==> config.mk <==
export PLATFORM = ihp-sg13g2
export DESIGN_NAME = ex_mem_stage
export DESIGN_NICKNAME = d
export VERILOG_FILES = /design/src/rtl/ex_mem_stage.sv
export SDC_FILE = /design/constraint.sdc
export NUM_CORES = 1
export LEC_CHECK = 0
export BUFFER_PORTS_ARGS = -buffer_cell sg13g2_buf_4
export CELL_PAD_IN_SITES_DETAIL_PLACEMENT = 1
export CELL_PAD_IN_SITES_GLOBAL_PLACEMENT = 1
export CORE_MARGIN = 20
export CORE_UTILIZATION = 39
export DETAILED_ROUTE_END_ITERATION = 12
export GPL_TIMING_DRIVEN = 0
export PLACE_DENSITY_LB_ADDON = 0.12
export SETUP_SLACK_MARGIN = 0.3
export SKIP_LAST_GASP = 1
export SLEW_MARGIN = 20
export SYNTH_ARGS = -nofsm -noshare
export SYNTH_HDL_FRONTEND = slang
export SYNTH_SLANG_ARGS = --single-unit
==> constraint.sdc <==
create_clock -name clk -period 3.4 [get_ports clk]
set_input_delay 0.17 -clock clk [delete_from_list [all_inputs] [get_ports clk]]
set_output_delay 0.17 -clock clk [all_outputs]
set_load 0.01 [all_outputs]
==> src/rtl/ex_mem_stage.sv <==
// Execute->memory stage: branch/jump resolution with a registered one-cycle redirect and a 2-entry skid buffer.
// Optional feature macro: EX_MISALIGN_TRAP_EN (trap on taken targets with bit1 set instead of redirecting).
module ex_mem_stage #(
    parameter int XLEN       = 32,
    parameter int REG_ADDR_W = 5
) (
    input  logic                  clk,
    input  logic                  reset,
    input  logic                  flush,
    input  logic                  in_valid,
    output logic                  in_ready,
    input  logic [XLEN-1:0]       alu_result,
    input  logic                  equal,
    input  logic                  less_than,
    input  logic                  less_than_unsigned,
    input  logic [XLEN-1:0]       pc,
    input  logic [XLEN-1:0]       imm,
    input  logic [2:0]            funct3,
    input  logic                  is_branch,
    input  logic                  is_jal,
    input  logic                  is_jalr,
    input  logic [REG_ADDR_W-1:0] rd,
    input  logic                  reg_write,
    input  logic                  mem_read,
    input  logic                  mem_write,
    input  logic [XLEN-1:0]       store_data,
    output logic                  out_valid,
    input  logic                  out_ready,
    output logic [XLEN-1:0]       out_result,
    output logic [XLEN-1:0]       out_store_data,
    output logic [REG_ADDR_W-1:0] out_rd,
    output logic [2:0]            out_funct3,
    output logic                  out_reg_write,
    output logic                  out_mem_read,
    output logic                  out_mem_write,
    output logic                  redirect_valid,
    output logic [XLEN-1:0]       redirect_pc,
    output logic                  misalign_trap
);

    typedef enum logic [1:0] {EMPTY, ONE, FULL} buf_state_t;

    typedef struct packed {
        logic [XLEN-1:0]       result;
        logic [XLEN-1:0]       store_data;
        logic [REG_ADDR_W-1:0] rd;
        logic [2:0]            funct3;
        logic                  reg_write;
        logic                  mem_read;
        logic                  mem_write;
    } entry_t;

    buf_state_t state, next_state;
    entry_t     head, skid, new_entry;

    logic            accept, pop;
    logic            branch_cond, taken, misaligned, kill_ctrl;
    logic [XLEN-1:0] target;

    assign accept = in_valid & in_ready;
    assign pop    = out_valid & out_ready;

    // Branch condition and target resolve purely from the presented instruction.
    always_comb begin
        branch_cond = 1'b0;
        case (funct3)
            3'b000:  branch_cond = equal;
            3'b001:  branch_cond = ~equal;
            3'b100:  branch_cond = less_than;
            3'b101:  branch_cond = ~less_than;
            3'b110:  branch_cond = less_than_unsigned;
            3'b111:  branch_cond = ~less_than_unsigned;
            default: branch_cond = 1'b0;
        endcase
        taken  = is_jal | is_jalr | (is_branch & branch_cond);
        target = is_jalr ? {alu_result[XLEN-1:1], 1'b0} : pc + imm;
    end

`ifdef EX_MISALIGN_TRAP_EN
    assign misaligned = target[1];
`else
    assign misaligned = 1'b0;
`endif

    assign kill_ctrl = taken & misaligned;

    always_comb begin
        new_entry            = '0;
        new_entry.result     = (is_jal | is_jalr) ? pc + XLEN'(4) : alu_result;
        new_entry.store_data = store_data;
        new_entry.rd         = rd;
        new_entry.funct3     = funct3;
        new_entry.reg_write  = reg_write & ~kill_ctrl;
        new_entry.mem_read   = mem_read & ~kill_ctrl;
        new_entry.mem_write  = mem_write & ~kill_ctrl;
    end

    always_ff @(posedge clk or posedge reset) begin
        if (reset) begin
            state <= EMPTY;
        end else begin
            state <= next_state;
        end
    end

    // flush wins over any accept or pop in the same cycle.
    always_comb begin
        next_state = state;
        if (flush) begin
            next_state = EMPTY;
        end else begin
            case (state)
                EMPTY: if (accept) next_state = ONE;
                ONE: begin
                    if (accept && !pop)      next_state = FULL;
                    else if (pop && !accept) next_state = EMPTY;
                end
                FULL:  if (pop) next_state = ONE;
                default: next_state = EMPTY;
            endcase
        end
    end

    always_comb begin
        in_ready  = (state != FULL);
        out_valid = (state != EMPTY);
    end

    always_ff @(posedge clk or posedge reset) begin
        if (reset) begin
            head <= '0;
            skid <= '0;
        end else if (!flush) begin
            case (state)
                EMPTY: if (accept) head <= new_entry;
                ONE: begin
                    if (accept && pop)  head <= new_entry;
                    else if (accept)    skid <= new_entry;
                end
                FULL:  if (pop) head <= skid;
                default: ;
            endcase
        end
    end

    assign out_result     = head.result;
    assign out_store_data = head.store_data;
    assign out_rd         = head.rd;
    assign out_funct3     = head.funct3;
    assign out_reg_write  = head.reg_write;
    assign out_mem_read   = head.mem_read;
    assign out_mem_write  = head.mem_write;

    // redirect_pc only updates on a redirect so fetch sees a stable value afterwards.
    always_ff @(posedge clk or posedge reset) begin
        if (reset) begin
            redirect_valid <= 1'b0;
            redirect_pc    <= '0;
        end else begin
            redirect_valid <= accept & taken & ~misaligned & ~flush;
            if (accept && taken && !misaligned && !flush) begin
                redirect_pc <= target & {{(XLEN-2){1'b1}}, 2'b00};
            end
        end
    end

`ifdef EX_MISALIGN_TRAP_EN
    always_ff @(posedge clk or posedge reset) begin
        if (reset) begin
            misalign_trap <= 1'b0;
        end else begin
            misalign_trap <= accept & taken & misaligned & ~flush;
        end
    end
`else
    assign misalign_trap = 1'b0;
`endif

endmodule

# Word-level counts from Yosys, hierarchy flattened
# Index checks and enable logic that the tools add are counted.
dict set report totals {
  out_inout_bits 111
  inputBits 150
  ff_bits 183
}
dict set report op_classes {
  bitwise 12
  muxes 13
  n_reduce_logical 15
  eq_ne 14
  addsub 2
}
# op count
set ops {}
lappend ops {{75-bit 2-to-1 mux} 3}
lappend ops {{75-bit case mux with 3 select lines} 1}
lappend ops {{32-bit 2-to-1 mux} 2}
lappend ops {{32-bit by 3-bit adder with 32-bit output (second input constant)} 1}
lappend ops {{32-bit adder} 1}
lappend ops {{3-bit == test (second input constant)} 4}
lappend ops {{2-bit 2-to-1 mux} 5}
lappend ops {{2-bit inequality test (second input constant)} 4}
lappend ops {{3-bit inequality test (second input constant)} 2}
lappend ops {{1-bit case mux with 6 select lines} 1}
lappend ops {{2-bit case mux with 3 select lines} 1}
lappend ops {{1-bit AND} 5}
lappend ops {{1-bit logical AND} 5}
lappend ops {{1-bit NOT} 5}
lappend ops {{5-bit AND reduction} 1}
lappend ops {{4-bit inequality test (second input constant)} 1}
lappend ops {{4-bit AND reduction} 1}
lappend ops {{3-bit by 1-bit == test with 1-bit output (second input constant)} 1}
lappend ops {{1-bit zero test} 3}
lappend ops {{3-bit zero test} 1}
lappend ops {{3-bit AND reduction} 1}
lappend ops {{3-bit nonzero test} 1}
lappend ops {{2-bit by 1-bit == test with 1-bit output (second input constant)} 1}
lappend ops {{2-bit == test (second input constant)} 1}
lappend ops {{other kinds (3)} 4}

# Depth between registers and ports, before layout
# Gate-level depths: netlist of the first run.
dict set report depth {
  ltp_word 8
  mapped_depth 13
  mapped_depth_nobuf 10
}

# Least setup slack after synthesis of the first run
# OpenSTA, ideal clock, no wires.
dict set report synth_path {
  path_type {input to register}
  startpoint {input port pc[5]}
  endpoint {register head, in the netlist out_result[19]}
  path_buffers 3
  cell_stages 13
  t_required_ns 3.277
  path_slack_ns 1.614
  arrival_time_ns 1.663
  cell_sequence {buf_8 -> and4_1 -> buf_2 -> and4_1 -> and2_1 -> and3_1 -> and4_1 -> buf_1 -> nand4_1 -> xor2_1 -> o21ai_1 -> a21oi_1 -> a21oi_1}
}
dict set report synth_between {
  elab_chain_len 4
}
# element line
set synth_lines {}
lappend synth_lines {{start: declaration} 16} ;# input logic [XLEN-1:0] pc,
lappend synth_lines {{32-bit by 3-bit adder with 32-bit output (*)} 89} ;# new_entry.result = (is_jal | is_jalr) ? pc + XLEN'(4) : alu_result;
lappend synth_lines {{32-bit 2-to-1 mux (*)} 89}
lappend synth_lines {{75-bit 2-to-1 mux, on equally long branches} {137, 135}}
lappend synth_lines {{75-bit case mux with 3 select lines (*)} 134} ;# case (state)
lappend synth_lines {{end signal: assignment} 135} ;# EMPTY: if (accept) head <= new_entry;
lappend synth_lines {{end signal: assignment} 137} ;# if (accept && pop) head <= new_entry;
lappend synth_lines {{end signal: assignment} 140} ;# FULL: if (pop) head <= skid;
lappend synth_lines {{end: declaration} 54} ;# entry_t head, skid, new_entry;
# Mark *: on every way between the ends. The rest lies on a longest branch, timed or not. The select of a mux whose other input is x is not followed.
# A chain may end at the register's enable or synchronous reset.

# Worst setup path after layout of the first run
dict set report layout_path {
  startpoint {input port funct3[1]}
  endpoint {register redirect_pc[20]}
}
dict set report layout_between {
  elab_chain_len 6
}
# element line
set layout_lines {}
lappend layout_lines {{start: declaration} 18} ;# input logic [2:0] funct3,
lappend layout_lines {{3-bit == test, or another cell as far along} 66} ;# case (funct3)
lappend layout_lines {{1-bit case mux with 6 select lines (*)} 66}
lappend layout_lines {{1-bit AND (*)} 75} ;# taken = is_jal | is_jalr | (is_branch & branch_cond);
lappend layout_lines {{1-bit OR (*)} 75}
lappend layout_lines {{1-bit logical AND (*) (2 in series)} 161} ;# if (accept && taken && !misaligned && !flush) begin
lappend layout_lines {{end signal: assignment} 162} ;# redirect_pc <= target & {{(XLEN-2){1'b1}}, 2'b00};
lappend layout_lines {{end: declaration} 37} ;# output logic [XLEN-1:0] redirect_pc,
# Mark *: on every way between the ends. The rest lies on a longest branch, timed or not.

==> results by stage, run 1 <==
Outcome:
- The run finished, with violations left.
- The final reports fail on fanout limit.

Min path:
- The worst hold path belongs to the class input port to register.

GRT:
- Global routing used around a tenth of the available tracks across all layers.
- The first-pass GRT wire length is ~82,000 um.
- For this run the aggregate overflow at the end of global routing stands at 0.
- The number of global-route vias before repair is 10.7k.
- Entering global routing, the biggest net connects 17 pins.
- The initial antenna violation count is 0.

Timing:
- The routed design could run at a clock period as short as 2440 ps.
- Summed over all failing endpoints, the final setup total negative slack is 0 ps.
- The number of max-fanout violations in the final report came to 1.
- The number of endpoints with negative hold slack in the final report came to 0.
- In the finished design, the share of the clock period the worst path needs comes to 71.7%.
- The largest clock skew in the final design is approximately 9 ps.
- Setup repair after global routing left no endpoint under its margin.
- The number of setup violations in the final report is 0.
- The relative slew slack is between 70% and 80%.
- The pin slew with the least headroom to its limit is 571 ps.
- The final-report max-slew violation count is 0.
- The fmax is between 0.4 and 0.5 GHz.

Yosys:
- Synthesis produced 1,198 cells.
- By count the netlist is led by dfrbpq_1 (183), a21oi_1 (178), nor2_1 (123).
- The average size of a mapped cell is between 15 and 20 um^2.
- The total of warnings raised by yosys is 1.
- The cell area after synthesis is 19,300 um^2.
- In the synthesized netlist the dominant register cell turns out to be dfrbpq_1.
- The number of storage elements in the synthesis netlist is 183.
- The sequential-to-total area share from yosys stat is approximately 47%.
- The fraction of synthesized cell area taken by the top area cell type is between 40% and 50%.
- Yosys attributes the largest share of cell area to dfrbpq_1 (47%), mux2_1 (9.0%), a21oi_1 (8.4%).
- The most common cell in the synthesized netlist is dfrbpq_1.
- Counting distinct cell types in the post-synthesis netlist gives 34.
- The synthesized design spends more area on one cell type than any other, namely dfrbpq_1.

Power and ir drop:
- For this design the static power due to leakage is 1490 nW.
- The power after layout is around 0.0071 W.
- Dividing total power by cell area gives a power density of 280 nW/um^2.
- The worst IR drop on VDD is approximately 6400 uV.

Worst setup path:
- The required time reported for the critical path endpoint is ~3700 ps.
- The endpoint arrival time on the critical path is between 2000 and 3000 ps.
- The largest single stage delay on the critical path is 460 ps.
- The worst setup path is launched from an input port.
- The gate family responsible for the most delay along the worst path is buffers and inverters.
- The critical path is of the input port to register type.
- The largest fanout on the critical path is 8.
- For this design, the slowest cell found on the critical path is nor4_1.
- Walking the worst path, the cells encountered are dlygate4sd3_1, buf_4, mux2_1, xor2_1, a21o_1, a21oi_1, nor4_1, buf_1, buf_1, buf_1, buf_1, mux2_1.
- The worst setup path is captured at a register.
- The cell repeated most along the worst path is buf_1.
- Together, buffers and inverters on the worst path number 6.

CTS:
- CTS built an H-tree with a depth of 5.
- The clock tree buffer depth is 3.
- For the worst-skew pair, the clock arrives at the later sink with an insertion delay of 380 ps.
- The clock net in this run drives a total of 183 sinks.
- The hold buffer count at CTS is 44.
- TritonCTS built the clock tree.
- After clock tree synthesis, the repair step resized 0 gates.
- CTS placed an instance of buf_8 at the clock tree root.
- After clock tree synthesis, the clock-pin slew on the worst setup and hold paths is ~30 ps.
- The number of buffers added for setup after CTS is 0.
- The number of buffers created by CTS is a little under 50.

Floorplanning:
- The number of placement rows is 58.
- The area of the core is roughly 49,000 um^2.
- The floorplan step set the die height to approximately 260 um.
- The starting density of the core is 39.6%.
- The die extent in x is 262 um.
- The area enclosed by the die boundary is 68,800 um^2.
- The flow inserted 0 tap cells.
- In this run the count of I/O pins placed on the die edge is around 260.

Detailed routing:
- The mean number of vias per cell is between 6 and 7.
- The average wire length per cell after detail routing is roughly 34 um.
- Wires add up to 55,600 um.
- Wire segments on Metal3 add up to between 20,000 and 30,000 um in the final route.
- The count of TritonRoute iterations in the first routing pass is 4.
- The wire length on Metal2 is 29,500 um.
- The count of nets left with antenna violations after detail routing is 0.
- The detailed-route via count is 9,927.
- The length of routed Metal4 wiring is roughly 990 um.
- The number of DRC violations after detailed routing is 0.
- After the first detailed-routing iteration, the DRC count stood at 424.

Final layout:
- Counting the fill cells in the layout gives 3,222.
- The share of post-route cells with drive strength above 1 is 18.2%.
- The number of diodes is 0.
- The area taken by multi-input logic gates is roughly 9300 um^2.
- The design area is ~26,000 um^2.
- The relative area change from synthesis to final layout is 32.3%.
- At the end of the flow the core is filled with cells to roughly 52%.
- The net count of the finished layout is 1,762.
- Across the whole layout, storage elements account for around 9000 um^2.

Place:
- At the end of routability-driven placement, the weighted congestion stood at 0.551.
- The placed wire-length estimate is 45,100 um.
- The placed instances occupy a cell area of between 20,000 and 25,000 um^2.
- The number of buffers added on ports is roughly 220.

Job:
- The number of max-capacitance violations reported is 0.
[worst register-to-register path, delay by kind of cell, from the launching register on]
| kind | cells | stage delay [ps] |
|---|---|---|
| buffers and inverters | 5 | 1020 |
| and+or+nand+nor | 2 | 570 |
| muxes | 1 | 230 |
| DFF | 1 | 210 |
[kinds of logic after synthesis]
kind of cell           after synthesis  share of synthesized area [%]
multiplexers                        96                           9.04
XOR/XNOR                            88                           6.63
buffers and inverters              123                           5.11
other                                1                         0.0377
AO/OA/AOI/OAI                      296                           14.6
AND/OR/NAND/NOR                    411                           18.0
flip-flops                         183                           46.5
[report_power, final]
part / switching (W) / internal (W)
combinational: 0.000583 / 0.000689
clock: 0.000721 / 0.00140
sequential: 0.000181 / 0.00355
[flip-flops by register name (all words and copies together), names as in the netlist]
| name | flops |
|---|---|
| out_funct3 | 3 |
| out_mem_read | 1 |
| out_mem_write | 1 |
| out_rd | 5 |
| out_reg_write | 1 |
| out_result | 32 |
| out_store_data | 32 |
| redirect_pc | 30 |
| redirect_valid | 1 |
| skid | 75 |
| state | 2 |
[routing by layer]
layer,vias up,share of wire (%),GRT usage (%)
Metal5,-,0,0
Metal4,0,1.8,0.0944
Metal3,124,45,16.9
Metal2,4725,53,26.1
Metal1,5078,-,-
[final cells by class]
type,instances,share of cell area [%]
Sequential cell,183,35.2
Clock buffer,49,5.90
Buffer,102,3.41
Clock inverter,9,0.192
Multi-Input combinational cell,891,36.5
Timing Repair Buffer,361,18.3
Inverter,21,0.455
Tie cell,3,0.0854
[path summary, 6_finish.rpt]
check                          startpoint              end  slack, ps  cells after the start
setup / recovery                funct3[1]  redirect_pc[20]        960                     12
hold / removal             alu_result[31]  redirect_pc[31]         20                      3
setup reg to reg                 state[1]  redirect_pc[20]       1280                      8
hold reg to reg                  skid[67]         skid[67]        290                      2
max in group asynchronous           reset         skid[16]       2530                      6
min in group asynchronous           reset         skid[42]        340                      4
[metrics by stage]
step	hold slack [ps]	cells	setup WS [ps]
floorplan	223	1200	1440
global placement	272	1424	653
detailed placement	279	1515	785
CTS	0.178	1617	1090
global route	4.58	1619	753
finish	19.3	1619	962
[layout by cell type, fill, tap and decap left out, types with 4 or more instances in the layout]
master / Yosys / final
a21oi_1: 178 / 178
buf_1: 89 / 180
and2_1: 87 / 87
xor2_1: 36 / 36
and4_1: 4 / 4
buf_16: 0 / 16
nor2_1: 123 / 123
nor3_1: 11 / 11
buf_4: 1 / 225
buf_2: 5 / 5
or3_1: 5 / 5
a221oi_1: 12 / 12
a21o_1: 9 / 9
a22oi_1: 9 / 9
buf_8: 7 / 40
inv_1: 21 / 29
nand2b_1: 13 / 13
nor4_1: 5 / 5
nand2_1: 95 / 95
o21ai_1: 85 / 85
nand4_1: 11 / 11
nand3_1: 21 / 21
or2_1: 22 / 22
dlygate4sd3_1: 0 / 46
dfrbpq_1: 183 / 183
mux2_1: 96 / 96
xnor2_1: 52 / 52
Note: power is estimated with default switching activity, not from simulation.
==> run 2, diff against run 1 <==
--- a/config.mk
+++ b/config.mk
@@ -9,7 +9,7 @@
 export CELL_PAD_IN_SITES_DETAIL_PLACEMENT = 1
 export CELL_PAD_IN_SITES_GLOBAL_PLACEMENT = 1
 export CORE_MARGIN = 20
-export CORE_UTILIZATION = 39
+export CORE_UTILIZATION = 44
 export DETAILED_ROUTE_END_ITERATION = 12
 export GPL_TIMING_DRIVEN = 0
 export PLACE_DENSITY_LB_ADDON = 0.12
==> constraint.sdc (replaced) <==
create_clock -name clk -period 2.3 [get_ports clk]
set_input_delay 0.115 -clock clk [delete_from_list [all_inputs] [get_ports clk]]
set_output_delay 0.115 -clock clk [all_outputs]
set_load 0.01 [all_outputs]
==> run 2 against run 1 <==
Against the previous run: the flow still finishes with violations (fanout limit); wire length up 1.8%; non-clock buffer count up 20; hold slack better by 1.2 ps; combinational power up 50%; global-route usage up 1.4 points; first-iteration DRC count up 17%; critical path depth unchanged; cell area up 1.0%; critical path type unchanged; critical endpoint is now redirect_pc[15]; largest cell class unchanged.
==> results by stage, run 2 (same netlist as run 1, synthesis figures left out) <==
Outcome:
- Result of the run: complete, but fails checks (unchanged).
- Violated checks: fanout limit (unchanged).

Floorplanning:
- The area enclosed by the die boundary is 62,100 um^2 (was 68,800 um^2).
- The starting density of the core is 45.2% (was 39.6%).
- The number of placement rows was 54 (was 58).
- The die height came to 249 um (was 262 um).
- The top-level port count is 261 (unchanged).
- The die extent in x is 249 um (was 262 um).
- The tapcell count is 0 (unchanged).
- The area of the core is 42,600 um^2 (was 48,600 um^2).

CTS:
- The clock tree from TritonCTS is done (unchanged).
- The number of buffers created by CTS is 49 (unchanged).
- The cell at the root of the clock tree is buf_8 (unchanged).
- The TritonCTS sink count came to 183 (unchanged).
- The clock tree buffer depth is 3 (unchanged).
- The H-tree depth was 5 (unchanged).
- The clock-pin slew reported for the worst setup and hold paths after clock tree synthesis is 30 ps (about the same).
- The clock insertion delay at the later pin of the skew report was 370 ps (was 380 ps).

Power and ir drop:
- The switching portion of total power is 21.0% (was 20.8%).
- The clock power share was 29.7% (was 29.8%).
- The cell-internal power is 0.00836 W (was 0.00565 W).
- The worst IR drop on VDD was 9620 uV (was 6360 uV).
- The switching power is 0.00223 W (was 0.00149 W).
- The cell area power density came to 411 nW/um^2 (was 280 nW/um^2).
- The power after layout is 0.0106 W (was 0.00713 W).
- The register share of total power is 52.2% (was 52.4%).
- The leakage component of the power is 1100 nW (was 1490 nW).
- The proportion of power drawn by combinational gates is 18.1% (was 17.8%).

Timing:
- The largest clock skew in the final design is 9.47 ps (was 8.88 ps).
- The final worst-path setup slack is 434 ps (was 962 ps).
- The number of setup violations in the final report is 0 (unchanged).
- The final sum of negative setup slack was 0 ps (unchanged).
- The final-report max-slew violation count is 0 (unchanged).
- The relative slew slack is 87.8% (was 77.2%).
- The final period demand of the worst path is between 1500 and 2000 ps.
- Unrepaired setup endpoints after global routing: false (unchanged).
- The pin slew with the least headroom to its limit is 306 ps (was 571 ps).
- The number of max-fanout violations in the final report is 1 (unchanged).
- The fmax is 0.536 GHz.
- The fraction of the cycle the final worst path needs is between 80 and 90%.
- The number of endpoints with negative hold slack in the final report is 0 (unchanged).

Detailed routing:
- The count of routing violations after the opening detailed-route iteration was 498 (was 424).
- The number of DRC violations after detailed routing is 0 (unchanged).
- The count of nets left with antenna violations after detail routing was 0 (unchanged).
- The average wire length per cell after detail routing is 34.5 um (was 34.4 um).
- The count of TritonRoute iterations in the first routing pass is 5 (was 4).
- The final wirelength is 56,600 um (was 55,600 um).
- The detailed-route via count is 10.2k (was 9,927).
- The mean number of vias per cell is 6.20 (was 6.13).

Place:
- The number of buffers added on ports is 224 (unchanged).
- The placed wire-length estimate is 43,800 um (was 45,100 um).
- The post-placement setup slack is -154 ps (was 785 ps).
- The final weighted congestion in routability-driven placement is 0.540 (was 0.551).

Final layout:
- Commonest cells after routing, fill and taps aside: buf_4 (226), buf_1 (183), dfrbpq_1 (183) (was buf_4 (225), dfrbpq_1 (183), buf_1 (180)).
- The number of diodes came to 0 (unchanged).
- The number of flip-flops in the largest register is 75 (unchanged).
- The fraction of the core area covered by cells at the end of the flow is 60.5% (was 52.5%).
- The register bank with the most flops is skid (unchanged).
- The count of fill cells added during filler insertion came to 2,735 (was 3,222).
- The most common cell after layout, fill and taps aside is buf_4 (unchanged).
- The relative area change from synthesis to final layout came to 33.7% (was 32.3%).
- The number of nets in the finished design is 1,782 (was 1,762).
- The share of post-route cells with drive strength above 1 came to 18.5% (was 18.2%).

Worst setup path:
- The type of element launching the critical path is an input port (unchanged).
- The cell depth of the worst flop-to-flop path is 10 (was 8).
- The kind of critical path is input port to register (unchanged).
- The endpoint arrival time on the critical path was 2120 ps (was 2690 ps).
- The largest fanout on the critical path is 8 (unchanged).
- The minimum setup slack among reg-to-reg paths is 460 ps (was 1280 ps).
- The worst reg2reg path endpoint is out_rd[2] (was redirect_pc[20]).
- The startpoint of the most critical register-to-register path is state[1] (unchanged).
- The category of the worst setup path capture point is a register (unchanged).
- The required time reported for the critical path endpoint is 2560 ps (was 3650 ps).

Job:
- The number of max-capacitance violations reported was 0 (unchanged).

Min path:
- The end of the worst hold path is redirect_pc[12] (was redirect_pc[31]).
- The path type of the worst min-delay path is input port to register (unchanged).
- The startpoint of the worst hold path is alu_result[12] (was alu_result[31]).
- The number of instances on the worst hold path is 4 (was 3).

GRT:
- The pin count of the biggest net entering global routing was 17 (unchanged).
- The initial antenna violation count was 0 (unchanged).
- The first-pass GRT wire length is 83,700 um (was 82,100 um).
- The number of global-route vias before repair came to 10.9k (was 10.7k).
- The total global-route track usage is 11.9% (was 10.5%).
- The aggregate global routing overflow is 0 (unchanged).
## run 2: power groups by stage
| stage | registers [W] | logic (W) | clock network, W |
|---|---|---|---|
| floorplan | 0.00556 | 0.000828 | 0 |
| global placement | 0.00555 | 0.00176 | 0 |
| detailed placement | 0.00554 | 0.00184 | 0 |
| CTS | 0.00552 | 0.00192 | 0.00314 |
| global route | 0.00558 | 0.00209 | 0.00329 |
| finish | 0.00553 | 0.00191 | 0.00315 |
## run 2: worst max path at each step
stage          startpoint               to  slack (ps)  depth (start not counted)
2_1_floorplan       reset    out_funct3[0]         400                          1
3_3_place_gp        reset         skid[11]        -380                          2
3_5_place_dp        pc[2]   out_result[31]        -150                         13
4_1_cts         funct3[2]  redirect_pc[29]         320                         11
5_1_grt          state[1]        out_rd[2]         300                         10
6_report        funct3[2]  redirect_pc[15]         430                         12
## run 2: repair_timing
| action | CTS | global route |
|---|---|---|
| gates cloned | 0 | 0 |
| setup endpoints to repair | 17 | 35 |
| pin swaps | 1 | 2 |
| hold buffers | 56 | 0 |
| gates resized for setup | 1 | 3 |
| setup buffers | 2 | 7 |
| endpoints found under the hold margin | 99 | 0 |
## run 2: final cells by class
type	count	area [um^2]	area share, %
inverters	21	116	0.451
clock inverters	9	49.0	0.190
clock buffers	49	1500	5.84
multi-input cells	891	9320	36.2
flip-flops and latches	183	8960	34.8
tie cells	3	21.8	0.0845
plain buffers	102	871	3.38
repair buffers	381	4920	19.1
## run 2: through the flow
step / cells / instance area (um^2) / hold WS (ps)
global placement: 1424 / 22500 / 257
floorplan: 1200 / 19300 / 168
finish: 1639 / 25800 / 20.5
CTS: 1632 / 25700 / 0.184
global route: 1639 / 25800 / 12.9
detailed placement: 1516 / 23200 / 266
## run 2: critical path: stages
cell and delay, ps:
dlygate4sd3_1 370, buf_4 90, nor3_1 100, a21o_1 120
a21oi_1 90, nor4_2 140, buf_2 130, buf_1 100
buf_1 190, buf_1 180, buf_1 270, mux2_1 220
## run 2: layer usage
metal	up-vias	track usage, %	routed length (um)
Metal1	5103	-	-
Metal2	4879	30.7	30800
Metal3	183	18.2	24600
Metal4	0	0.0282	1250
Metal5	-	0	0
